This run uses the IHP SG13G2 PDK with a modified .lib file. The gates' delay, capacitance and power values were changed, so the results differ from those of the original IHP SG13G2. The other PDK files (.lef, .gds, wire RC) are unchanged.

==> src/rtl/mc_pkg.sv <==
// Shared types and constants for the multicycle MIPS control unit.
// States, opcode/funct fields and datapath mux select codes.
package mc_pkg;

  typedef enum logic [4:0] {
    S_HALT      = 5'd0,
    S_FETCH     = 5'd1,
    S_DECODE    = 5'd2,
    S_MEM_ADDR  = 5'd3,
    S_MEM_READ  = 5'd4,
    S_MEM_WB    = 5'd5,
    S_MEM_WRITE = 5'd6,
    S_R_EXEC    = 5'd7,
    S_R_WB      = 5'd8,
    S_I_EXEC    = 5'd9,
    S_I_WB      = 5'd10,
    S_BRANCH    = 5'd11,
    S_JUMP      = 5'd12,
    S_JAL       = 5'd13,
    S_JR        = 5'd14,
    S_TRAP      = 5'd15
  } state_t;

  localparam logic [5:0] OP_RTYPE = 6'h00;
  localparam logic [5:0] OP_J     = 6'h02;
  localparam logic [5:0] OP_JAL   = 6'h03;
  localparam logic [5:0] OP_BEQ   = 6'h04;
  localparam logic [5:0] OP_BNE   = 6'h05;
  localparam logic [5:0] OP_ADDI  = 6'h08;
  localparam logic [5:0] OP_SLTI  = 6'h0A;
  localparam logic [5:0] OP_ANDI  = 6'h0C;
  localparam logic [5:0] OP_ORI   = 6'h0D;
  localparam logic [5:0] OP_XORI  = 6'h0E;
  localparam logic [5:0] OP_LW    = 6'h23;
  localparam logic [5:0] OP_SW    = 6'h2B;

  localparam logic [5:0] FN_SLL = 6'h00;
  localparam logic [5:0] FN_SRL = 6'h02;
  localparam logic [5:0] FN_JR  = 6'h08;

  localparam logic [1:0] PCS_PLUS4 = 2'b00;
  localparam logic [1:0] PCS_ALU   = 2'b01;
  localparam logic [1:0] PCS_JUMP  = 2'b10;
  localparam logic [1:0] PCS_RS    = 2'b11;

  localparam logic [1:0] ALU_ADD = 2'b00;
  localparam logic [1:0] ALU_SUB = 2'b01;
  localparam logic [1:0] ALU_RFN = 2'b10;
  localparam logic [1:0] ALU_IOP = 2'b11;

  localparam logic [2:0] SRCB_RT     = 3'b000;
  localparam logic [2:0] SRCB_FOUR   = 3'b001;
  localparam logic [2:0] SRCB_SIMM   = 3'b010;
  localparam logic [2:0] SRCB_SIMMSH = 3'b011;
  localparam logic [2:0] SRCB_ZIMM   = 3'b100;
  localparam logic [2:0] SRCB_SHAMT  = 3'b101;

  localparam logic [1:0] ERR_NONE    = 2'b00;
  localparam logic [1:0] ERR_ILLEGAL = 2'b01;
  localparam logic [1:0] ERR_TIMEOUT = 2'b10;

endpackage

==> src/rtl/mc_control_unit_mem_wait.sv <==
// Memory wait counter: counts not-ready cycles in a memory state
// and flags a timeout on the last allowed cycle.
module mc_mem_wait #(
  parameter int unsigned TIMEOUT = 16
) (
  input  logic clk,
  input  logic rst,
  input  logic i_clear,
  input  logic i_active,
  input  logic i_ready,
  output logic o_timeout
);

  localparam int W = (TIMEOUT > 1) ? $clog2(TIMEOUT) : 1;
  localparam logic [W-1:0] LIMIT = W'(TIMEOUT - 1);

  logic [W-1:0] r_cnt;

  always_ff @(posedge clk or posedge rst) begin
    if (rst) begin
      r_cnt <= '0;
    end else if (i_clear) begin
      r_cnt <= '0;
    end else if (i_active && !i_ready) begin
      r_cnt <= r_cnt + W'(1);
    end
  end

  // This cycle is the TIMEOUT-th not-ready one; ready here still wins.
  assign o_timeout = i_active && !i_ready && (r_cnt == LIMIT);

endmodule

==> src/rtl/mc_control_unit.sv <==
// Multicycle MIPS control FSM with memory handshake/timeout,
// debug halt/run/step, break, illegal-op trap and retire counter.
module mc_control_unit
  import mc_pkg::*;
#(
  parameter int unsigned MEM_TIMEOUT = 16,
  parameter int unsigned CNT_W       = 32,
  parameter logic [5:0]  BREAK_FUNCT = 6'h0D
) (
  input  logic             clk,
  input  logic             rst,
  input  logic             run,
  input  logic             cont,
  input  logic [5:0]       op,
  input  logic [5:0]       funct,
  input  logic             mem_ready,
  output logic             PCWriteCond,
  output logic             PCWrite,
  output logic             IorD,
  output logic             MemRead,
  output logic             MemWrite,
  output logic             MemtoReg,
  output logic             IRWrite,
  output logic             RegSrcA,
  output logic             ALUSrcA,
  output logic             RegWrite,
  output logic             RegDst,
  output logic             save_pc,
  output logic [1:0]       PCSource,
  output logic [1:0]       ALUOp,
  output logic [2:0]       ALUSrcB,
  output logic             halted,
  output logic             trapped,
  output logic [1:0]       err_code,
  output logic [CNT_W-1:0] retired,
  output logic [4:0]       state
);

  state_t           r_state;
  state_t           w_next;
  logic             r_step;
  logic             r_cont_q;
  logic [1:0]       r_err;
  logic [CNT_W-1:0] r_retired;
  logic             w_cont_rise;
  logic             w_retire;
  logic             w_timeout;
  logic             w_mem_active;
  logic             w_wait_clear;
  state_t           w_after;

  assign w_cont_rise  = cont && !r_cont_q;
  assign w_after      = (run && !r_step) ? S_FETCH : S_HALT;
  assign w_mem_active = (r_state == S_FETCH) ||
                        (r_state == S_MEM_READ) ||
                        (r_state == S_MEM_WRITE);
  assign w_wait_clear = (w_next != r_state);

  mc_mem_wait #(
    .TIMEOUT (MEM_TIMEOUT)
  ) u_wait (
    .clk       (clk),
    .rst       (rst),
    .i_clear   (w_wait_clear),
    .i_active  (w_mem_active),
    .i_ready   (mem_ready),
    .o_timeout (w_timeout)
  );

  always_ff @(posedge clk or posedge rst) begin
    if (rst) begin
      r_state   <= S_HALT;
      r_step    <= 1'b0;
      r_cont_q  <= 1'b0;
      r_err     <= ERR_NONE;
      r_retired <= '0;
    end else begin
      r_state  <= w_next;
      r_cont_q <= cont;
      if (r_state == S_HALT && w_next == S_FETCH)
        r_step <= !run;
      if (w_next == S_TRAP && r_state != S_TRAP)
        r_err <= (r_state == S_DECODE) ? ERR_ILLEGAL : ERR_TIMEOUT;
      if (w_retire)
        r_retired <= r_retired + CNT_W'(1);
    end
  end

  always_comb begin
    w_next   = r_state;
    w_retire = 1'b0;
    unique case (r_state)
      S_HALT: begin
        if (run || w_cont_rise) w_next = S_FETCH;
      end
      S_FETCH: begin
        if (mem_ready)      w_next = S_DECODE;
        else if (w_timeout) w_next = S_TRAP;
      end
      S_DECODE: begin
        unique case (op)
          OP_LW, OP_SW: w_next = S_MEM_ADDR;
          OP_RTYPE: begin
            if (funct == FN_JR)            w_next = S_JR;
            else if (funct == BREAK_FUNCT) w_next = S_HALT;
            else                           w_next = S_R_EXEC;
          end
          OP_ADDI, OP_SLTI, OP_ANDI,
          OP_ORI, OP_XORI: w_next = S_I_EXEC;
          OP_BEQ, OP_BNE:  w_next = S_BRANCH;
          OP_J:            w_next = S_JUMP;
          OP_JAL:          w_next = S_JAL;
          default:         w_next = S_TRAP;
        endcase
      end
      S_MEM_ADDR: w_next = (op == OP_SW) ? S_MEM_WRITE : S_MEM_READ;
      S_MEM_READ: begin
        if (mem_ready)      w_next = S_MEM_WB;
        else if (w_timeout) w_next = S_TRAP;
      end
      S_MEM_WRITE: begin
        if (mem_ready) begin
          w_next   = w_after;
          w_retire = 1'b1;
        end else if (w_timeout) begin
          w_next = S_TRAP;
        end
      end
      S_R_EXEC: w_next = S_R_WB;
      S_I_EXEC: w_next = S_I_WB;
      S_MEM_WB, S_R_WB, S_I_WB,
      S_BRANCH, S_JUMP, S_JAL, S_JR: begin
        w_next   = w_after;
        w_retire = 1'b1;
      end
      S_TRAP:  w_next = S_TRAP;
      default: w_next = S_HALT;
    endcase
  end

  always_comb begin
    PCWriteCond = 1'b0;
    PCWrite     = 1'b0;
    IorD        = 1'b0;
    MemRead     = 1'b0;
    MemWrite    = 1'b0;
    MemtoReg    = 1'b0;
    IRWrite     = 1'b0;
    RegSrcA     = 1'b0;
    ALUSrcA     = 1'b0;
    RegWrite    = 1'b0;
    RegDst      = 1'b0;
    save_pc     = 1'b0;
    PCSource    = PCS_PLUS4;
    ALUOp       = ALU_ADD;
    ALUSrcB     = SRCB_RT;
    unique case (r_state)
      S_FETCH: begin
        MemRead = 1'b1;
        ALUSrcB = SRCB_FOUR;
        IRWrite = mem_ready;
        PCWrite = mem_ready;
      end
      S_DECODE: ALUSrcB = SRCB_SIMMSH;
      S_MEM_ADDR: begin
        ALUSrcA = 1'b1;
        ALUSrcB = SRCB_SIMM;
      end
      S_MEM_READ: begin
        IorD    = 1'b1;
        MemRead = 1'b1;
      end
      S_MEM_WB: begin
        MemtoReg = 1'b1;
        RegWrite = 1'b1;
      end
      S_MEM_WRITE: begin
        IorD     = 1'b1;
        MemWrite = 1'b1;
      end
      S_R_EXEC: begin
        ALUSrcA = 1'b1;
        ALUOp   = ALU_RFN;
        if (funct == FN_SLL || funct == FN_SRL) begin
          RegSrcA = 1'b1;
          ALUSrcB = SRCB_SHAMT;
        end
      end
      S_R_WB: begin
        RegDst   = 1'b1;
        RegWrite = 1'b1;
      end
      S_I_EXEC: begin
        ALUSrcA = 1'b1;
        ALUOp   = ALU_IOP;
        ALUSrcB = (op == OP_ADDI || op == OP_SLTI) ? SRCB_SIMM : SRCB_ZIMM;
      end
      S_I_WB: RegWrite = 1'b1;
      S_BRANCH: begin
        ALUSrcA     = 1'b1;
        ALUOp       = ALU_SUB;
        PCWriteCond = 1'b1;
        PCSource    = PCS_ALU;
      end
      S_JUMP: begin
        PCWrite  = 1'b1;
        PCSource = PCS_JUMP;
      end
      S_JAL: begin
        PCWrite  = 1'b1;
        PCSource = PCS_JUMP;
        save_pc  = 1'b1;
      end
      S_JR: begin
        PCWrite  = 1'b1;
        PCSource = PCS_RS;
      end
      default: ;
    endcase
  end

  assign halted   = (r_state == S_HALT);
  assign trapped  = (r_state == S_TRAP);
  assign err_code = r_err;
  assign retired  = r_retired;
  assign state    = r_state;

endmodule

==> config.mk <==
export PLATFORM = ihp-sg13g2
export DESIGN_NAME = mc_control_unit
export DESIGN_NICKNAME = d
export VERILOG_FILES = /design/src/rtl/mc_pkg.sv /design/src/rtl/mc_control_unit_mem_wait.sv /design/src/rtl/mc_control_unit.sv
export SDC_FILE = /design/constraint.sdc
export NUM_CORES = 1
export LEC_CHECK = 0
export BUFFER_PORTS_ARGS = -buffer_cell sg13g2_buf_2
export CORE_UTILIZATION = 30
export DETAILED_ROUTE_END_ITERATION = 6
export LIB_FILES = /design/modified/sg13g2_stdcell_typ_1p20V_25C.lib
export SLEW_MARGIN = 10
export SYNTH_ARGS = -nofsm -noshare
export SYNTH_HDL_FRONTEND = slang
export SYNTH_SLANG_ARGS = --single-unit
==> constraint.sdc <==
create_clock -name clk -period 3.7 [get_ports clk]
set_input_delay 0.74 -clock clk [delete_from_list [all_inputs] [get_ports clk]]
set_output_delay 0.74 -clock clk [all_outputs]
set_load 0.01 [all_outputs]
==> ihp-sg13g2_excerpts/config.mk <==
# Some lines of ihp-sg13g2/config.mk
# The design's config.mk overrides what is set with ?=.
export DONT_USE_CELLS += \
sg13g2_lgcp_1 \
sg13g2_sighold \
sg13g2_slgcp_1 \
sg13g2_dfrbp_2
export IO_PLACER_V ?= Metal2
export IO_PLACER_H ?= Metal3
export MIN_ROUTING_LAYER    ?= Metal2
export MAX_ROUTING_LAYER    ?= Metal5
==> ihp-sg13g2_excerpts/tech.lef <==
# Some lines of ihp-sg13g2/lef/sg13g2_tech.lef
LAYER Metal1
  TYPE ROUTING ;
  DIRECTION HORIZONTAL ;
  PITCH 0.42 ;
  WIDTH 0.16 ;
END Metal1
LAYER Metal2
  TYPE ROUTING ;
  DIRECTION VERTICAL ;
  PITCH 0.48 ;
  WIDTH 0.20 ;
END Metal2
LAYER Metal3
  TYPE ROUTING ;
  DIRECTION HORIZONTAL ;
  PITCH 0.42 ;
  WIDTH 0.20 ;
END Metal3
LAYER Metal4
  TYPE ROUTING ;
  DIRECTION VERTICAL ;
  PITCH 0.48 ;
  WIDTH 0.20 ;
END Metal4
LAYER Metal5
  TYPE ROUTING ;
  DIRECTION HORIZONTAL ;
  PITCH 0.42 ;
  WIDTH 0.20 ;
END Metal5
# Some lines of ihp-sg13g2/lef/sg13g2_stdcell.lef
SITE CoreSite
  CLASS CORE ;
  SIZE 0.48 BY 3.78 ;
END CoreSite
==> ihp-sg13g2_excerpts/setRC.tcl <==
# Some lines of ihp-sg13g2/setRC.tcl
# kohm/um and pF/um, for estimates until the routed wires are extracted.
set_layer_rc -layer Metal2 -resistance 2.53519E-03 -capacitance 1.69121E-04
set_layer_rc -layer Metal3 -resistance 1.54329E-03 -capacitance 1.82832E-04
set_layer_rc -layer Metal4 -resistance 6.31424E-04 -capacitance 1.66454E-04
set_layer_rc -layer Metal5 -resistance 6.84051E-04 -capacitance 8.57431E-05
set_wire_rc -signal -resistance 2.07259E-03 -capacitance 1.73072E-04
set_wire_rc -clock -resistance 2.48603E-03 -capacitance 1.44812E-04
==> ihp-sg13g2_excerpts/modified/cells.lib <==
/* modified .lib: these are not the original PDK's values */
/* Excerpt of the modified library that the flow read. Cells: for some kinds of gate, the type with
   the most instances after synthesis (run 1). Some cells of the worst setup path after layout (run
   1) are included. Delay tables are given for some arcs of that path, cut to the rows and columns
   near its slews and loads. Further tables are examples, with their first few index points only.
   Other cells, attributes and tables are omitted. */
/* /design/modified/sg13g2_stdcell_typ_1p20V_25C.lib (modified) */
library (sg13g2_stdcell_typ_1p20V_25C) {
  delay_model : table_lookup;
  capacitive_load_unit (1,pf);
  leakage_power_unit : "1pW";
  time_unit : "1ns";
  voltage_unit : "1V";
  nom_voltage : 1.2;
  power_lut_template (POWER_7x7ds1) {
    variable_1 : input_transition_time;
    variable_2 : total_output_net_capacitance;
  }
  lu_table_template (TIMING_DELAY_7x7ds1) {
    variable_1 : input_net_transition;
    variable_2 : total_output_net_capacitance;
  }
  power_lut_template (passive_POWER_7x1ds1) {
    variable_1 : input_transition_time;
  }
  cell (sg13g2_a21oi_1) {
    area : 9.072;
    cell_leakage_power : 80.1339;
    pin (Y) {
      direction : "output";
      function : "!((A1*A2)+B1)";
      max_capacitance : 0.3;
      timing () {
        related_pin : "A1";
        timing_sense : negative_unate;
        timing_type : combinational;
        cell_rise (TIMING_DELAY_7x7ds1) {
          index_1 ("0.0186, 0.0966, 0.174");
          index_2 ("0.001, 0.0234");
          values ( \
            "0.0656743, 0.250184", \
            "0.101707, 0.295627", \
            "0.121431, 0.333833" \
          );
        }
      }
    }
    pin (A1) {
      direction : "input";
      capacitance : 0.00298378;
      rise_capacitance : 0.00295606;
      fall_capacitance : 0.0030115;
    }
    pin (A2) {
      direction : "input";
      capacitance : 0.003019;
      rise_capacitance : 0.00306486;
      fall_capacitance : 0.00297313;
    }
    pin (B1) {
      direction : "input";
      capacitance : 0.00284951;
      rise_capacitance : 0.00291931;
      fall_capacitance : 0.00277971;
    }
  }
  cell (sg13g2_and2_1) {
    area : 9.072;
    cell_leakage_power : 149.995;
    pin (X) {
      direction : "output";
      function : "(A*B)";
      max_capacitance : 0.3;
      timing () {
        related_pin : "A";
        timing_sense : positive_unate;
        timing_type : combinational;
        cell_rise (TIMING_DELAY_7x7ds1) {
          index_1 ("0.0186, 0.0966, 0.174");
          index_2 ("0.001, 0.0234");
          values ( \
            "0.105413, 0.21478", \
            "0.156595, 0.26751", \
            "0.190181, 0.30241" \
          );
        }
      }
    }
    pin (A) {
      direction : "input";
      capacitance : 0.00300022;
      rise_capacitance : 0.00300236;
      fall_capacitance : 0.00299807;
    }
    pin (B) {
      direction : "input";
      capacitance : 0.00299262;
      rise_capacitance : 0.00305561;
      fall_capacitance : 0.00292963;
    }
  }
  cell (sg13g2_buf_1) {
    area : 7.2576;
    cell_leakage_power : 93.7694;
    pin (X) {
      direction : "output";
      function : "A";
      max_capacitance : 0.3;
    }
    pin (A) {
      direction : "input";
      capacitance : 0.00264817;
      rise_capacitance : 0.00268249;
      fall_capacitance : 0.00261384;
    }
  }
  cell (sg13g2_buf_2) {
    area : 9.072;
    pin (X) {
      direction : "output";
      function : "A";
      max_capacitance : 0.6;
      timing () {
        related_pin : "A";
        timing_sense : positive_unate;
        timing_type : combinational;
        cell_rise (TIMING_DELAY_7x7ds1) {
          index_1 ("0.0186, 0.0966");
          index_2 ("0.001, 0.0468");
          values ( \
            "0.0577503, 0.129988", \
            "0.0963137, 0.169665" \
          );
        }
      }
    }
    pin (A) {
      direction : "input";
      capacitance : 0.00306453;
      rise_capacitance : 0.00311571;
      fall_capacitance : 0.00301336;
    }
  }
  cell (sg13g2_dfrbpq_1) {
    area : 48.9888;
    cell_leakage_power : 464.57;
    pin (Q) {
      direction : "output";
      function : "IQ";
      max_capacitance : 0.3;
      timing () {
        related_pin : "CLK";
        timing_sense : non_unate;
        timing_type : rising_edge;
        cell_fall (TIMING_DELAY_7x7ds1) {
          index_1 ("0.0186, 0.0966");
          index_2 ("0.0234, 0.039");
          values ( \
            "0.290674, 0.338786", \
            "0.343126, 0.391428" \
          );
        }
      }
    }
    pin (CLK) {
      direction : "input";
      capacitance : 0.00384986;
      rise_capacitance : 0.0041274;
      fall_capacitance : 0.00352605;
      internal_power () {
        rise_power (passive_POWER_7x1ds1) {
          index_1 ("0.0186, 0.0966, 0.174");
          values ( \
            "0.0118201, 0.0114067, 0.011435" \
          );
        }
      }
    }
    pin (D) {
      direction : "input";
      capacitance : 0.00197327;
      rise_capacitance : 0.00195925;
      fall_capacitance : 0.00198731;
    }
    pin (RESET_B) {
      direction : "input";
      capacitance : 0.00707046;
      rise_capacitance : 0.00708426;
      fall_capacitance : 0.00705895;
    }
    ff (IQ,IQN) {
      clear : "RESET_B'";
      clocked_on : "CLK";
      next_state : "D";
    }
  }
  cell (sg13g2_inv_1) {
    area : 5.4432;
    cell_leakage_power : 67.4134;
    pin (Y) {
      direction : "output";
      function : "!(A)";
      max_capacitance : 0.3;
      timing () {
        related_pin : "A";
        timing_sense : negative_unate;
        timing_type : combinational;
        cell_rise (TIMING_DELAY_7x7ds1) {
          index_1 ("0.0186, 0.0966");
          index_2 ("0.001, 0.0234, 0.039");
          values ( \
            "0.0316696, 0.130741, 0.197331", \
            "0.0613434, 0.196164, 0.265407" \
          );
        }
      }
    }
    pin (A) {
      direction : "input";
      capacitance : 0.00326889;
      rise_capacitance : 0.00332789;
      fall_capacitance : 0.00320991;
    }
  }
  cell (sg13g2_mux2_1) {
    area : 18.144;
    cell_leakage_power : 288.217;
    pin (X) {
      direction : "output";
      function : "(!S*A0)+(S*A1)";
      max_capacitance : 0.3;
      timing () {
        related_pin : "A0";
        timing_sense : positive_unate;
        timing_type : combinational;
        cell_rise (TIMING_DELAY_7x7ds1) {
          index_1 ("0.0186, 0.0966, 0.174");
          index_2 ("0.001, 0.0234");
          values ( \
            "0.0863164, 0.163473", \
            "0.125117, 0.202637", \
            "0.151521, 0.230016" \
          );
        }
      }
    }
    pin (A0) {
      direction : "input";
      capacitance : 0.00311422;
      rise_capacitance : 0.00316177;
      fall_capacitance : 0.00306665;
    }
    pin (A1) {
      direction : "input";
      capacitance : 0.00323076;
      rise_capacitance : 0.00327813;
      fall_capacitance : 0.0031834;
    }
    pin (S) {
      direction : "input";
      capacitance : 0.00565635;
      rise_capacitance : 0.00570818;
      fall_capacitance : 0.00560451;
    }
  }
  cell (sg13g2_nand2_1) {
    area : 7.2576;
    cell_leakage_power : 98.3072;
    pin (Y) {
      direction : "output";
      function : "!(A*B)";
      max_capacitance : 0.3;
      timing () {
        related_pin : "A";
        timing_sense : negative_unate;
        timing_type : combinational;
        cell_rise (TIMING_DELAY_7x7ds1) {
          index_1 ("0.0186, 0.0966, 0.174");
          index_2 ("0.001, 0.0234");
          values ( \
            "0.0245354, 0.0938091", \
            "0.047202, 0.139874", \
            "0.0585136, 0.176373" \
          );
        }
      }
      internal_power () {
        related_pin : "B";
        rise_power (POWER_7x7ds1) {
          index_1 ("0.0186, 0.0966, 0.174");
          index_2 ("0.001, 0.0234");
          values ( \
            "0.00145779, 0.00156805", \
            "0.00134379, 0.00146632", \
            "0.00143073, 0.00142023" \
          );
        }
      }
    }
    pin (A) {
      direction : "input";
      capacitance : 0.00357855;
      rise_capacitance : 0.00363027;
      fall_capacitance : 0.00352683;
    }
    pin (B) {
      direction : "input";
      capacitance : 0.00369287;
      rise_capacitance : 0.00383908;
      fall_capacitance : 0.00354665;
    }
  }
  cell (sg13g2_nor2_1) {
    area : 7.2576;
    cell_leakage_power : 111.117;
    pin (Y) {
      direction : "output";
      function : "!(A+B)";
      max_capacitance : 0.3;
    }
    pin (A) {
      direction : "input";
      capacitance : 0.00392248;
      rise_capacitance : 0.00388571;
      fall_capacitance : 0.00395924;
    }
    pin (B) {
      direction : "input";
      capacitance : 0.00376559;
      rise_capacitance : 0.00386067;
      fall_capacitance : 0.00367049;
    }
  }
  cell (sg13g2_nor3_1) {
    area : 9.072;
    pin (Y) {
      direction : "output";
      function : "!(A+B+C)";
      max_capacitance : 0.3;
      timing () {
        related_pin : "C";
        timing_sense : negative_unate;
        timing_type : combinational;
        cell_rise (TIMING_DELAY_7x7ds1) {
          index_1 ("0.0966, 0.174");
          index_2 ("0.001, 0.0234");
          values ( \
            "0.0983114, 0.350944", \
            "0.118569, 0.388246" \
          );
        }
      }
    }
    pin (A) {
      direction : "input";
      capacitance : 0.00388416;
      rise_capacitance : 0.00383147;
      fall_capacitance : 0.00393685;
    }
    pin (B) {
      direction : "input";
      capacitance : 0.00389872;
      rise_capacitance : 0.00388632;
      fall_capacitance : 0.00391113;
    }
    pin (C) {
      direction : "input";
      capacitance : 0.0037394;
      rise_capacitance : 0.00383927;
      fall_capacitance : 0.00363953;
    }
  }
  cell (sg13g2_o21ai_1) {
    area : 9.072;
    cell_leakage_power : 132.972;
    pin (Y) {
      direction : "output";
      function : "!((A1+A2)*B1)";
      max_capacitance : 0.3;
      timing () {
        related_pin : "A1";
        timing_sense : negative_unate;
        timing_type : combinational;
        cell_rise (TIMING_DELAY_7x7ds1) {
          index_1 ("0.0186, 0.0966, 0.174");
          index_2 ("0.001, 0.0234");
          values ( \
            "0.0969202, 0.324259", \
            "0.138255, 0.371246", \
            "0.165132, 0.411459" \
          );
        }
      }
    }
    pin (A1) {
      direction : "input";
      capacitance : 0.00316926;
      rise_capacitance : 0.00325633;
      fall_capacitance : 0.00308218;
    }
    pin (A2) {
      direction : "input";
      capacitance : 0.00314016;
      rise_capacitance : 0.00331589;
      fall_capacitance : 0.00296444;
    }
    pin (B1) {
      direction : "input";
      capacitance : 0.00301705;
      rise_capacitance : 0.00310164;
      fall_capacitance : 0.00293246;
    }
  }
  cell (sg13g2_or2_1) {
    area : 9.072;
    cell_leakage_power : 141.321;
    pin (X) {
      direction : "output";
      function : "(A+B)";
      max_capacitance : 0.3;
      timing () {
        related_pin : "A";
        timing_sense : positive_unate;
        timing_type : combinational;
        cell_fall (TIMING_DELAY_7x7ds1) {
          index_1 ("0.0966, 0.174, 0.3294");
          index_2 ("0.001, 0.0234, 0.039");
          values ( \
            "0.183132, 0.281337, 0.335427", \
            "0.213892, 0.314622, 0.369127", \
            "0.258502, 0.364358, 0.419679" \
          );
        }
      }
      timing () {
        related_pin : "B";
        timing_sense : positive_unate;
        timing_type : combinational;
        cell_rise (TIMING_DELAY_7x7ds1) {
          index_1 ("0.174, 0.3294");
          index_2 ("0.001, 0.0234");
          values ( \
            "0.161689, 0.262437", \
            "0.206133, 0.312086" \
          );
        }
      }
    }
    pin (A) {
      direction : "input";
      capacitance : 0.00323406;
      rise_capacitance : 0.00322168;
      fall_capacitance : 0.00324643;
    }
    pin (B) {
      direction : "input";
      capacitance : 0.00300923;
      rise_capacitance : 0.00307714;
      fall_capacitance : 0.0029413;
    }
  }
  cell (sg13g2_tielo) {
    area : 7.2576;
    cell_leakage_power : 45.1214;
    pin (L_LO) {
      direction : "output";
      function : "0";
    }
  }
  cell (sg13g2_xnor2_1) {
    area : 14.5152;
    cell_leakage_power : 186.976;
    pin (Y) {
      direction : "output";
      function : "!(A^B)";
      max_capacitance : 0.3;
      timing () {
        related_pin : "A";
        timing_sense : non_unate;
        timing_type : combinational;
        cell_rise (TIMING_DELAY_7x7ds1) {
          index_1 ("0.0186, 0.0966, 0.174");
          index_2 ("0.001, 0.0234");
          values ( \
            "0.0777864, 0.266573", \
            "0.117171, 0.312574", \
            "0.141637, 0.352305" \
          );
        }
      }
      internal_power () {
        related_pin : "B";
        rise_power (POWER_7x7ds1) {
          index_1 ("0.0186, 0.0966");
          index_2 ("0.001, 0.0234, 0.039");
          values ( \
            "0.0070001, 0.00697101, 0.00681219", \
            "0.00670337, 0.00684211, 0.00680839" \
          );
        }
      }
    }
    pin (A) {
      direction : "input";
      capacitance : 0.00787051;
      rise_capacitance : 0.00791697;
      fall_capacitance : 0.00782404;
    }
    pin (B) {
      direction : "input";
      capacitance : 0.00712363;
      rise_capacitance : 0.00715345;
      fall_capacitance : 0.00709381;
    }
  }
}
(results with the modified .lib)
==> After elaboration in Yosys (flattened, before gate mapping) <==
Cells that the tools add are included.
{ "totals": {"reg_bits": 45, "inputBits": 17} }
{ "op_classes": {"reduce_logical": 29, "addsub": 2, "muxes": 34, "eq_ne": 34} }
{ "ops": {"columns": ["op", "n"], "rows": [
  ["one-hot mux 5 bit (10 select lines)", 1],
  ["equality test 5 x 4 -> 1 bit (second input constant)", 9],
  ["equality test 6 x 4 -> 1 bit (second input constant)", 7],
  ["adder 32 x 1 -> 32 bit (second input constant)", 1],
  ["two-way mux 5 bit", 5],
  ["one-hot mux 4 bit (6 select lines)", 1],
  ["equality test 5 x 3 -> 1 bit (second input constant)", 4],
  ["equality test 6 x 2 -> 1 bit (second input constant)", 3],
  ["one-hot mux 3 bit (5 select lines)", 1],
  ["two-way mux 1 bit", 14],
  ["equality test 6 x 3 -> 1 bit (second input constant)", 2],
  ["equality test 6 bit (second input constant)", 2],
  ["zero test 6 bit", 2],
  ["two-way mux 4 bit", 3],
  ["one-hot mux 2 bit (3 select lines)", 2],
  ["equality test 5 x 1 -> 1 bit (second input constant)", 2],
  ["equality test 5 x 2 -> 1 bit (second input constant)", 2],
  ["OR reduction 2 bit", 5],
  ["two-way mux 3 bit", 3],
  ["OR reduction 7 bit", 1],
  ["logical AND 1 bit", 6],
  ["OR reduction 3 bit", 2],
  ["zero test 5 bit", 1],
  ["logical OR 1 bit", 5],
  ["other kinds (10)", 15]
]} }

==> Logic depth before layout (Yosys ltp) <==
Gate-level depths: netlist (run 1).
{ "depth": {"word_depth": 10, "ltp_mapped": 9} }

==> By module <==
Synthesis (run 1) repeated with hierarchy kept, for this count alone.
{ "hier_totals": {"cells_unflattened": 298, "area_unflattened_um2": 4795.5} }
{ "by_module_without_submodules": {"columns": ["module", "area_per_inst_um2", "instances", "cells_per_inst", "seq_area_each_um2"], "rows": [
  ["mc_control_unit", 4427.1, 1, 277, 1959.6],
  ["mc_mem_wait", 368.3, 1, 21, 196.0]
]} }

==> Least setup slack after synthesis (run 1) <==
OpenSTA, ideal clock, no wires.
{ "synth_path": {"path_type": "input-to-reg", "startpoint": "input port mem_ready", "endpoint": "register r_retired[26] (netlist: retired[26])", "arrival_time_ns": 2.282, "n_path_buf": 2, "setup_slack_ns": 1.233, "cell_stages": 9, "cell_sequence": "buf_4 > and3_1 > o21ai_1 > a21oi_2 > and4_1 > buf_4 > nor2b_2 > nand2_2 > xnor2_1"} }
{ "synth_between": {"elab_chain_len": 2} }
{ "synth_rtl": {"columns": ["element", "line", "text"], "rows": [
  ["from (decl)", "mc_control_unit.sv:16", "input logic mem_ready,"],
  ["two-way mux 1 bit", "mc_control_unit.sv:122", "if (mem_ready) begin"],
  ["one-hot mux 1 bit (2 select lines)", "mc_control_unit.sv:92", "unique case (r_state)"],
  ["to (signal assigned)", "mc_control_unit.sv:85", "r_retired <= r_retired + CNT_W'(1);"],
  ["to (decl)", "mc_control_unit.sv:44", "logic [CNT_W-1:0] r_retired;"]
]} }
Every way passes these cells.
A chain may end at the register's enable or synchronous reset.

==> Worst setup path after layout (run 1) <==
{ "layout_path": {"startpoint": "register r_state[2] (netlist: state[2])", "endpoint": "output port PCWrite"} }
{ "layout_between": {"elab_chain_len": 3} }
{ "layout_rtl": {"columns": ["element", "line", "text"], "rows": [
  ["from (decl)", "mc_control_unit.sv:39", "state_t r_state;"],
  ["from (signal assigned)", "mc_control_unit.sv:78", "r_state <= w_next;"],
  ["equality test 5 x 4 -> 1 bit", "mc_control_unit.sv:157", "unique case (r_state)"],
  ["OR reduction 3 bit (no source line)", null, null],
  ["one-hot mux 1 bit (2 select lines) *", "mc_control_unit.sv:157", null],
  ["to (decl)", "mc_control_unit.sv:18", "output logic PCWrite,"]
]} }
Mark *: on every way between the ends. The rest lies on a longest branch, timed or not.

==> Cells and area after synthesis (run 1), for the excerpt's cell types <==
{ "synth_cell_usage": {"columns": ["cell", "n", "area_um2"], "rows": [
  ["dfrbpq_1", 44, 2155.5],
  ["nand2_1", 31, 225.0],
  ["nor2_1", 25, 181.4],
  ["xnor2_1", 24, 348.4],
  ["o21ai_1", 14, 127.0],
  ["inv_1", 14, 76.2],
  ["a21oi_1", 12, 108.9],
  ["nor3_1", 11, 99.8],
  ["buf_1", 7, 50.8],
  ["and2_1", 6, 54.4],
  ["mux2_1", 2, 36.3],
  ["or2_1", 2, 18.1],
  ["tielo", 1, 7.3],
  ["types not in the excerpt (21)", 99, 1173.8],
  ["total", 292, 4662.9]
]} }

==> Cell delays on the worst setup path of the routed design (run 1) <==
Loads are pin plus wire capacitance. Wire resistance can move a delay away from a plain table lookup.
{ "layout_launch": {"path_type": "reg-to-output", "launch_clk_at_ns": 0.2467} }
{ "layout_arcs": {"columns": ["cell", "arc", "edge_in_out", "input_wire_delay_ns", "input_transition_ns", "load_cap_pF", "cell_delay_ns", "out_arrival_ns"], "rows": [
  ["dfrbpq_1", "CLK->Q", "rise->fall", 0.0000, 0.0542, 0.0363, 0.3540, 0.6007],
  ["buf_1", "A->X", "fall->fall", 0.0010, 0.1620, 0.0288, 0.1771, 0.7788],
  ["buf_1", "A->X", "fall->fall", 0.0002, 0.0988, 0.0280, 0.1574, 0.9365],
  ["buf_1", "A->X", "fall->fall", 0.0003, 0.0957, 0.0344, 0.1711, 1.1079],
  ["or2_1", "A->X", "fall->fall", 0.0006, 0.1157, 0.0241, 0.2920, 1.4005],
  ["nor3_1", "C->Y", "fall->rise", 0.0002, 0.1316, 0.0125, 0.2406, 1.6413],
  ["or2_1", "B->X", "rise->rise", 0.0002, 0.2421, 0.0038, 0.1942, 1.8357],
  ["buf_2", "A->X", "rise->rise", 0.0000, 0.0511, 0.0140, 0.0944, 1.9302]
]} }
{ "layout_path_end": {"arrival_time_ns": 1.9303, "required_time_ns": 2.9600, "setup_slack_ns": 1.0297} }

(results with the modified .lib)
==> results of run 1 <==
## worst max path at each step
stage / from / endpoint / slack, ns / cells past startpoint
2_1_floorplan: rst / err_code[0]$_DFFE_PP0P_ / 0.93 / 1
3_3_place_gp: mem_ready / retired[26]$_DFFE_PP0P_ / 0.99 / 8
3_5_place_dp: mem_ready / retired[26]$_DFFE_PP0P_ / 0.95 / 8
4_1_cts: state[2]$_DFF_PP0_ / PCWrite / 1.04 / 7
5_1_grt: state[3]$_DFF_PP0_ / retired[26]$_DFFE_PP0P_ / 0.81 / 7
6_report: state[2]$_DFF_PP0_ / PCWrite / 1.03 / 7
## state kept, by name (all words and copies together), names as in the netlist
name,count
state,4
r_step,1
u_wait.r_cnt,4
r_cont_q,1
retired,32
err_code,2
## Yosys cell counts (5+ instances only)
master,n,area share
xnor2_1,24,0.075
buf_1,7,0.011
and2_1,6,0.012
nor2_1,25,0.039
inv_1,14,0.016
and3_1,5,0.014
nand3_1,15,0.029
nand2_1,31,0.048
nor3_1,11,0.021
nor2b_1,10,0.019
dfrbpq_1,44,0.46
nand4_1,12,0.028
nand2b_1,7,0.014
xor2_1,14,0.044
a21oi_1,12,0.023
a221oi_1,6,0.019
o21ai_1,14,0.027
## through the flow
step	worst slack (ns)	instance area [um^2]	hold WS (ns)	power, uW	std cells
final	1.030	5559	0.4277	1514	389
after CTS	1.040	5559	0.4312	1523	389
after global placement	0.9927	5371	0.4007	1302	376
after global routing	0.8057	5559	0.4726	1601	389
after detailed placement	0.9538	5371	0.4051	1310	376
after floorplan	0.9278	4663	0.3820	1152	292
## where the power goes
part           switching [uW]  total, uW  internal (uW)
logic                     304        463            159
clock network             127        217           89.8
registers                50.3        834            784
## kinds of logic (layout without fill, tap and decap cells)
group | Yosys count | in the layout
XOR/XNOR | 38 | 38
buffers and inverters | 26 | 123
AO/OA/AOI/OAI | 40 | 40
other | 1 | 1
AND/OR/NAND/NOR | 141 | 141
multiplexers | 2 | 2
flip-flops | 44 | 44
## per-layer routing
metal   track usage  routed length [um]  part of all wire
Metal2       0.1355                5084              0.53
Metal3      0.07976                4332              0.45
Metal4            0                 146             0.015
Metal5            0                  11            0.0011
## final cells by class
cell class | count | area (um^2)
fillers | 975 | 9478
inverters | 15 | 83.46
flip-flops and latches | 44 | 2156
multi-input cells | 221 | 2299
repair buffers | 95 | 825.6
clock buffers | 13 | 188.7
tie cells | 1 | 7.258
## critical path, stage by stage (launching register included)
cell,delay (ns)
dfrbpq_1,0.35
buf_1,0.18
buf_1,0.16
buf_1,0.17
or2_1,0.29
nor3_1,0.24
or2_1,0.19
buf_2,0.09
==> impl_results.md, run 1 <==
- #FFs+latches synth: 44
- Mean Syn Cell Area: 15.97 um^2
- CTS tree: done
- Least-Margin Pin Slew: 0.5887 ns
- FF-to-FF path depth: 7
- Cts bufs inserted: 9
- Drc violations: 0
- Die height: 159.7 um
- Post-synthesis mux area share: 0.007782
- Period utilization: 0.7217
- Warnings, synthesis: 1
- Post-layout net count: 404
- Vias: 2,299
- CP endpoint kind: output pin
- Routed length per instance: 24.61 um
- Layout cell share with drive strength beyond 1: 0.2468
- Setup bufs post-CTS: 0
- TritonCTS Sinks: 44
- Hold Crit Depth: 2
- Final Max Slew Viols: 0
- Simple-gate share of the synthesized area: 0.2759
- Fin Clk Skew: 0.004679 ns
- Rel. slew slack: 0.7652
- Top_reg_cell synth: dfrbpq_1
- Setup slack, reg-to-reg: 1.05 ns
- Worst flop-to-flop path endpoint: retired[26]$_DFFE_PP0P_
- DRT Pass-1 Iters: 4
- Max IR drop VDD: 2.335 mV
- Boundary Pins: 77
- Minimum clock period: 2.670 ns
- TNS Setup: 0 ns
- WS Path Type: reg -> out
- Later-pin clock latency in the skew report: 0.25 ns
- Final setup vio count: 0
- Routed Antenna Nets: 0
- Sequential cell area fraction in the yosys report: 0.4623
- Largest family of logic cells by synthesized area: simple AND/OR/NAND/NOR gates
- Maximum number of pins on one net before global-route repair: 9
- Final Hold Viols: 0
- Util after Layout: 0.3697
- Commonest non-fill, non-tap cell in the layout: buf_2
- Starting Density: 0.3101
- Remaining Overflow, GRT: 0
- Leakage: 0.4925 uW
- Fmax: 374.5 MHz
- Max Cap Viol: 0
- R2R Path Start: state[3]$_DFF_PP0_
- DP HPWL: 7860 um
- Diodes inserted: 0
- CP Max Fanout: 6
- Worst EP required: 2.96 ns
- Gp weighted congestion: 0.5442
- Compound-cell area share of the yosys netlist: 0.09104
- Critical path startpoint category: flop
- CTS clk-pin slew, worst paths: 0.05 ns
- Worst Path Arrival: 1.93 ns
- HP Class: reg -> reg
- First-pass GRT wire length: 15,480 um
- Total Wirelength: 9575 um
- RSZ-0062 raised after global routing: false
- Area growth syn-to-layout: 19.22%
- CTS root buf: buf_4
- Post-Synthesis Net Count: 309
- Xor and xnor fraction of the mapped netlist area: 0.1183
- HP Start: r_step$_DFFE_PP0P_
- Iteration-0 DRC Markers: 153
- Pins over their fanout limit: 0
- Port buffer count: 75
- GRT Util Overall: 0.05213
- Endpoint of the worst hold path: r_step$_DFFE_PP0P_
- Netlist Area Pre-Place: 4663 um^2
- Die footprint: 25,500 um^2
- Tapcells inserted: 0
- Post_cts resized: 0
- Die Span X: 159.7 um
- Most frequent cells in the layout: buf_2 (75), dfrbpq_1 (44), nand2_1 (31), nor2_1 (25), xnor2_1 (24)
- Pwr per Cell Area: 272.4 nW/um^2
- H-tree levels: 3
- CORE AREA: 15,040 um^2
- Status: complete, no violations
- Initial antenna violation count: 0
- # rows: 32
- Vias per inst: 5.910
- Post-Syn Instances: 292
- Synth cell types: 34
- Bufs on Longest Clock Path: 2
- Vias in the first global route: 2,436
- Cts hold-fix bufs: 0
(Power assumes the default switching activity.)
==> run 2, diff against run 1 <==
Clock period 3.7 ns to 2.3 ns, I/O delays scaled along.
(results with the modified .lib)
==> run 2 against run 1 <==
  * Clock power rose by 63%
  * Total power rose by 65%
  * Cell area rose by 3.7%
  * Hold slack got worse by 0.12 ns
  * Global-route usage rose by 0.17 points
  * Combinational power rose by 75%
  * Sequential power rose by 61%
  * Critical path type is now reg -> reg
  * Critical path depth rose by 1
  * Via count rose by 3.9%
  * Largest power group unchanged
  * Count of clock-buffer cells in the layout did not move
==> impl_results.md, run 2 (synthesis results as in run 1) <==
- Status: complete, no violations
- Tapcells inserted: 0
- Most frequent cells in the layout: buf_2 (81), dfrbpq_1 (43), buf_1 (35), nand2_1 (31), nor2_1 (25)
- Fin Clk Skew: 0.005143 ns
- Die height: 159.7 um
- Critical Path Start: retired[4]$_DFFE_PP0P_
- Crit-path leading delay family: simple AND/OR/NAND/NOR gates
- Initial antenna violation count: 0
- Routed Antenna Nets: 0
- Remaining Overflow, GRT: 0
- Final Hold Viols: 0
- Later-pin clock latency in the skew report: 0.25 ns
- Slowest-stage cell, CP: dfrbpq_1
- Maximum number of pins on one net before global-route repair: 9
- Worst EP required: 2.38 ns
- Leakage: 0.4792 uW
- Rel. slew slack: 0.8666
- Buffer and inverter count on the worst path: 1
- Diodes inserted: 0
- Max FFs per register: 32
- Pins over their fanout limit: 0
- Final instance area: 5764 um^2
- Die footprint: 25,500 um^2
- Worst Path Arrival: 2.22 ns
- Setup slack, reg-to-reg: 0.16 ns
- Port buffer count: 75
- Final setup vio count: 0
- CP Cell Sequence: nand2_1, or4_1, a21oi_2, buf_1, nand2_1, nor4_2, nand3_1, xnor2_1
- DP HPWL: 7923 um
- Total Wirelength: 9814 um
- Vias: 2,389
- Area growth syn-to-layout: 23.62%
- Vias in the first global route: 2,547
- Post-layout net count: 427
- Cell mode on critical path: nand2_1
- Boundary Pins: 77
- Max IR drop VDD: 3.595 mV
- Cts bufs inserted: 9
- Period utilization: 0.9290
- CTS tree: done
- Gp weighted congestion: 0.5364
- Drc violations: 0
- # rows: 32
- GRT Util Overall: 0.05386
- First-pass GRT wire length: 16,150 um
- Die Span X: 159.7 um
- CTS clk-pin slew, worst paths: 0.05 ns
- R2R Path Start: retired[4]$_DFFE_PP0P_
- CP endpoint kind: flop
- TritonCTS Sinks: 44
- TNS Setup: 0 ns
- Vias per inst: 5.799
- CP Max Fanout: 5
- DRT Pass-1 Iters: 4
- HP Class: in -> reg
- Layout cell share with drive strength beyond 1: 0.2621
- Dpl cell area: 5543 um^2
- CTS root buf: buf_4
- Bufs on Longest Clock Path: 2
- Fmax: 468.0 MHz
- Worst flop-to-flop path endpoint: retired[31]$_DFFE_PP0P_
- Crit path to: retired[31]$_DFFE_PP0P_
- FF-to-FF path depth: 8
- Stages on the worst setup path: 8
- Iteration-0 DRC Markers: 127
- Pwr per Cell Area: 433.6 nW/um^2
- Routed length per instance: 23.82 um
- CORE AREA: 15,040 um^2
- Slowest stage delay, CP: 0.36 ns
- Commonest non-fill, non-tap cell in the layout: buf_2
- Least-Margin Pin Slew: 0.3346 ns
- Max Cap Viol: 0
- Final Max Slew Viols: 0
- Critical path startpoint category: flop
- WS Path Type: reg -> reg
- Starting Density: 0.3101
- H-tree levels: 3
- Minimum clock period: 2.137 ns
[run 2: power by group]
group / switching [uW] / internal [uW]
Clock: 209 / 145
Sequential: 73.7 / 1260
Combinational: 514 / 296
[run 2: layer usage]
layer / vias up / global-route usage / routed length [um]
Metal5: - / 0 / 0
Metal4: 0 / 0 / 96
Metal3: 28 / 0.08666 / 4558
Metal2: 1089 / 0.1344 / 5160
Metal1: 1272 / - / -
[run 2: how the worst min path moves through the flow]
stage	start	endpoint	slack, ns	cells past startpoint
after floorplan	r_step$_DFFE_PP0P_	r_step$_DFFE_PP0P_	0.38	2
after global placement	r_step$_DFFE_PP0P_	r_step$_DFFE_PP0P_	0.40	2
after detailed placement	retired[31]$_DFFE_PP0P_	retired[31]$_DFFE_PP0P_	0.41	1
after CTS	cont	r_cont_q$_DFF_PP0_	0.30	1
after global routing	cont	r_cont_q$_DFF_PP0_	0.28	1
final	cont	r_cont_q$_DFF_PP0_	0.31	1
[run 2: cell type report]
cell class,instances,area (um^2)
clock buffer,13,188.7
fill,1000,9273
inverter,15,85.28
multi-input combinational,221,2308
sequential,44,2157
tie,1,7.258
timing repair buffer,118,1018
[run 2: stage by stage]
| step | instances | hold WS, ns | total power [uW] | util | setup WS (ns) |
|---|---|---|---|---|---|
| after global placement | 398 | 0.4007 | 2146 | 0.3686 | 0.05529 |
| after CTS | 411 | 0.3031 | 2507 | 0.3813 | 0.05102 |
| after floorplan | 292 | 0.3820 | 1850 | - | 0.1134 |
| after global routing | 412 | 0.2827 | 2661 | 0.3833 | -0.01647 |
| after detailed placement | 398 | 0.4122 | 2154 | 0.3686 | 0.001677 |
| final | 412 | 0.3120 | 2499 | 0.3833 | 0.1632 |
[run 2: repair_timing]
action | in CTS | in global routing
hold buffers | 0 | 0
pin swaps | 0 | 2
endpoints found under the setup margin | 1 | 16
setup buffers | 0 | 1
gates resized for setup | 1 | 6
gates cloned | 0 | 0
==> run 3, diff against run 2 <==
Settings changed: TNS_END_PERCENT from default to 100.
Clock period 2.3 ns to 2.6 ns, I/O delays scaled along.
(results with the modified .lib)
==> run 3 against run 2 <==
  * Wire length down 2.1%
  * Critical path depth fell by 1
  * Largest cell class unchanged
  * Hold slack gained 0.057 ns
  * Die area unchanged
  * Cell area fell by 3.3%
==> impl_results.md, run 3 (synthesis results as in run 1) <==
- Status: complete, no violations
- Iteration-0 DRC Markers: 129
- Final instance area: 5576 um^2
- TritonCTS Sinks: 44
- Port buffer count: 75
- Maximum number of pins on one net before global-route repair: 9
- HP Class: in -> reg
- GRT Util Overall: 0.05305
- CTS tree: done
- H-tree levels: 3
- Clock power share: 0.143
- CTS clk-pin slew, worst paths: 0.05 ns
- Pins over their fanout limit: 0
- Most frequent cells in the layout: buf_2 (76), dfrbpq_1 (44), nand2_1 (31), nor2_1 (25), xnor2_1 (24)
- Later-pin clock latency in the skew report: 0.25 ns
- Setup slack, reg-to-reg: 0.28 ns
- Worst Path Arrival: 1.81 ns
- Least-Margin Pin Slew: 0.3914 ns
- CORE AREA: 15,040 um^2
- Max IR drop VDD: 10.59 mV
- Commonest non-fill, non-tap cell in the layout: buf_2
- Area growth syn-to-layout: 19.57%
- Crit path to: ALUSrcB[1]
- Dpl cell area: 5387 um^2
- Cts hold-fix bufs: 0
- FF-to-FF path depth: 9
- Slowest-stage cell, CP: dfrbpq_1
- Fmax: 428.7 MHz
- Gp weighted congestion: 0.5471
- DP HPWL: 7855 um
- Initial antenna violation count: 0
- RSZ-0062 raised after global routing: false
- Pwr Total: 2159 uW
- Slowest stage delay, CP: 0.32 ns
- Leakage: 0.4894 uW
- Remaining Overflow, GRT: 0
- Final Max Slew Viols: 0
- Setup bufs post-CTS: 0
- Diodes inserted: 0
- Worst EP required: 2.08 ns
- Die footprint: 25,500 um^2
- Routed Antenna Nets: 0
- Max Cap Viol: 0
- Die Span X: 159.7 um
- Max FFs per register: 32
- TNS Setup: 0 ns
- Psw: 688.6 uW
- # rows: 32
- Period utilization: 0.8971
- Gate power share: 0.308
- Pwr per Cell Area: 387.2 nW/um^2
- Starting Density: 0.3101
- Critical path startpoint category: flop
- Crit-path leading delay family: buffers and inverters
- Vias: 2,318
- Fin Clk Skew: 0.003720 ns
- Final Hold Viols: 0
- Stages on the worst setup path: 7
- CP Max Fanout: 8
- DRT Pass-1 Iters: 4
- CTS root buf: buf_4
- Layout cell share with drive strength beyond 1: 0.2481
- Die height: 159.7 um
- Pint: 1470 uW
- Rel. slew slack: 0.8439
- Total Wirelength: 9608 um
- First-pass GRT wire length: 15,620 um
- Tapcells inserted: 0
- Vias in the first global route: 2,437
- CP endpoint kind: output pin
- Drc violations: 0
- R2R Path Start: state[1]$_DFF_PP0_
- Buffer and inverter count on the worst path: 5
- Boundary Pins: 77
- CP Cell Sequence: buf_1, buf_2, buf_1, inv_1, o21ai_1, nor2b_1, buf_2
- Routed length per instance: 24.57 um
- Bufs on Longest Clock Path: 2
- Post_cts resized: 0
- Hold slack: 0.3695 ns
- Minimum clock period: 2.333 ns
- WS Path Type: reg -> out
- Post-layout net count: 406
- Sequential power share: 0.549
- Worst flop-to-flop path endpoint: retired[31]$_DFFE_PP0P_
- Net Sw Frac: 0.3190
- Critical Path Start: state[1]$_DFF_PP0_
- Final setup vio count: 0
- Cts bufs inserted: 9
- Vias per inst: 5.928
-- run 3: changes by cell type in the layout (fill, tap and decap cells not counted), sizes merged --
| cell | change |
|---|---|
| buf | -21 |
-- run 3: power groups by stage --
| stage | sequential, uW | combinational (uW) | clock, uW |
|---|---|---|---|
| after CTS | 1190 | 669 | 319 |
| final | 1180 | 666 | 308 |
| after floorplan | 1200 | 435 | 0 |
| after global routing | 1200 | 745 | 347 |
| after detailed placement | 1200 | 665 | 0 |
| after global placement | 1200 | 658 | 0 |
-- run 3: per-layer routing --
layer	part of all wire	track usage	wire length (um)
Metal2	0.52	0.1321	5043
Metal3	0.47	0.08558	4499
Metal4	0.0067	0	64
Metal5	0	0	0
-- run 3: worst min path at each step --
stage | end | slack [ns] | from | cells after the start
after floorplan | r_step$_DFFE_PP0P_ | 0.38 | r_step$_DFFE_PP0P_ | 2
after global placement | r_step$_DFFE_PP0P_ | 0.40 | r_step$_DFFE_PP0P_ | 2
after detailed placement | r_step$_DFFE_PP0P_ | 0.41 | r_step$_DFFE_PP0P_ | 2
after CTS | r_cont_q$_DFF_PP0_ | 0.36 | cont | 1
after global routing | r_cont_q$_DFF_PP0_ | 0.33 | cont | 1
final | r_cont_q$_DFF_PP0_ | 0.37 | cont | 1
-- run 3: through the flow --
step / util / std cells / setup WS (ns)
3_5_place_dp: 0.3582 / 378 / 0.2412
3_3_place_gp: 0.3582 / 378 / 0.2991
2_1_floorplan: - / 292 / 0.04778
5_1_grt: 0.3708 / 391 / 0.05554
6_report: 0.3708 / 391 / 0.2675
4_1_cts: 0.3708 / 391 / 0.2768
-- run 3: cell type report --
| class | count | area [um^2] |
|---|---|---|
| flip-flops and latches | 44 | 2156 |
| fillers | 994 | 9462 |
| repair buffers | 97 | 841.9 |
| inverters | 15 | 83.46 |
| clock buffers | 13 | 188.7 |
| multi-input cells | 221 | 2299 |
| tie cells | 1 | 7.258 |
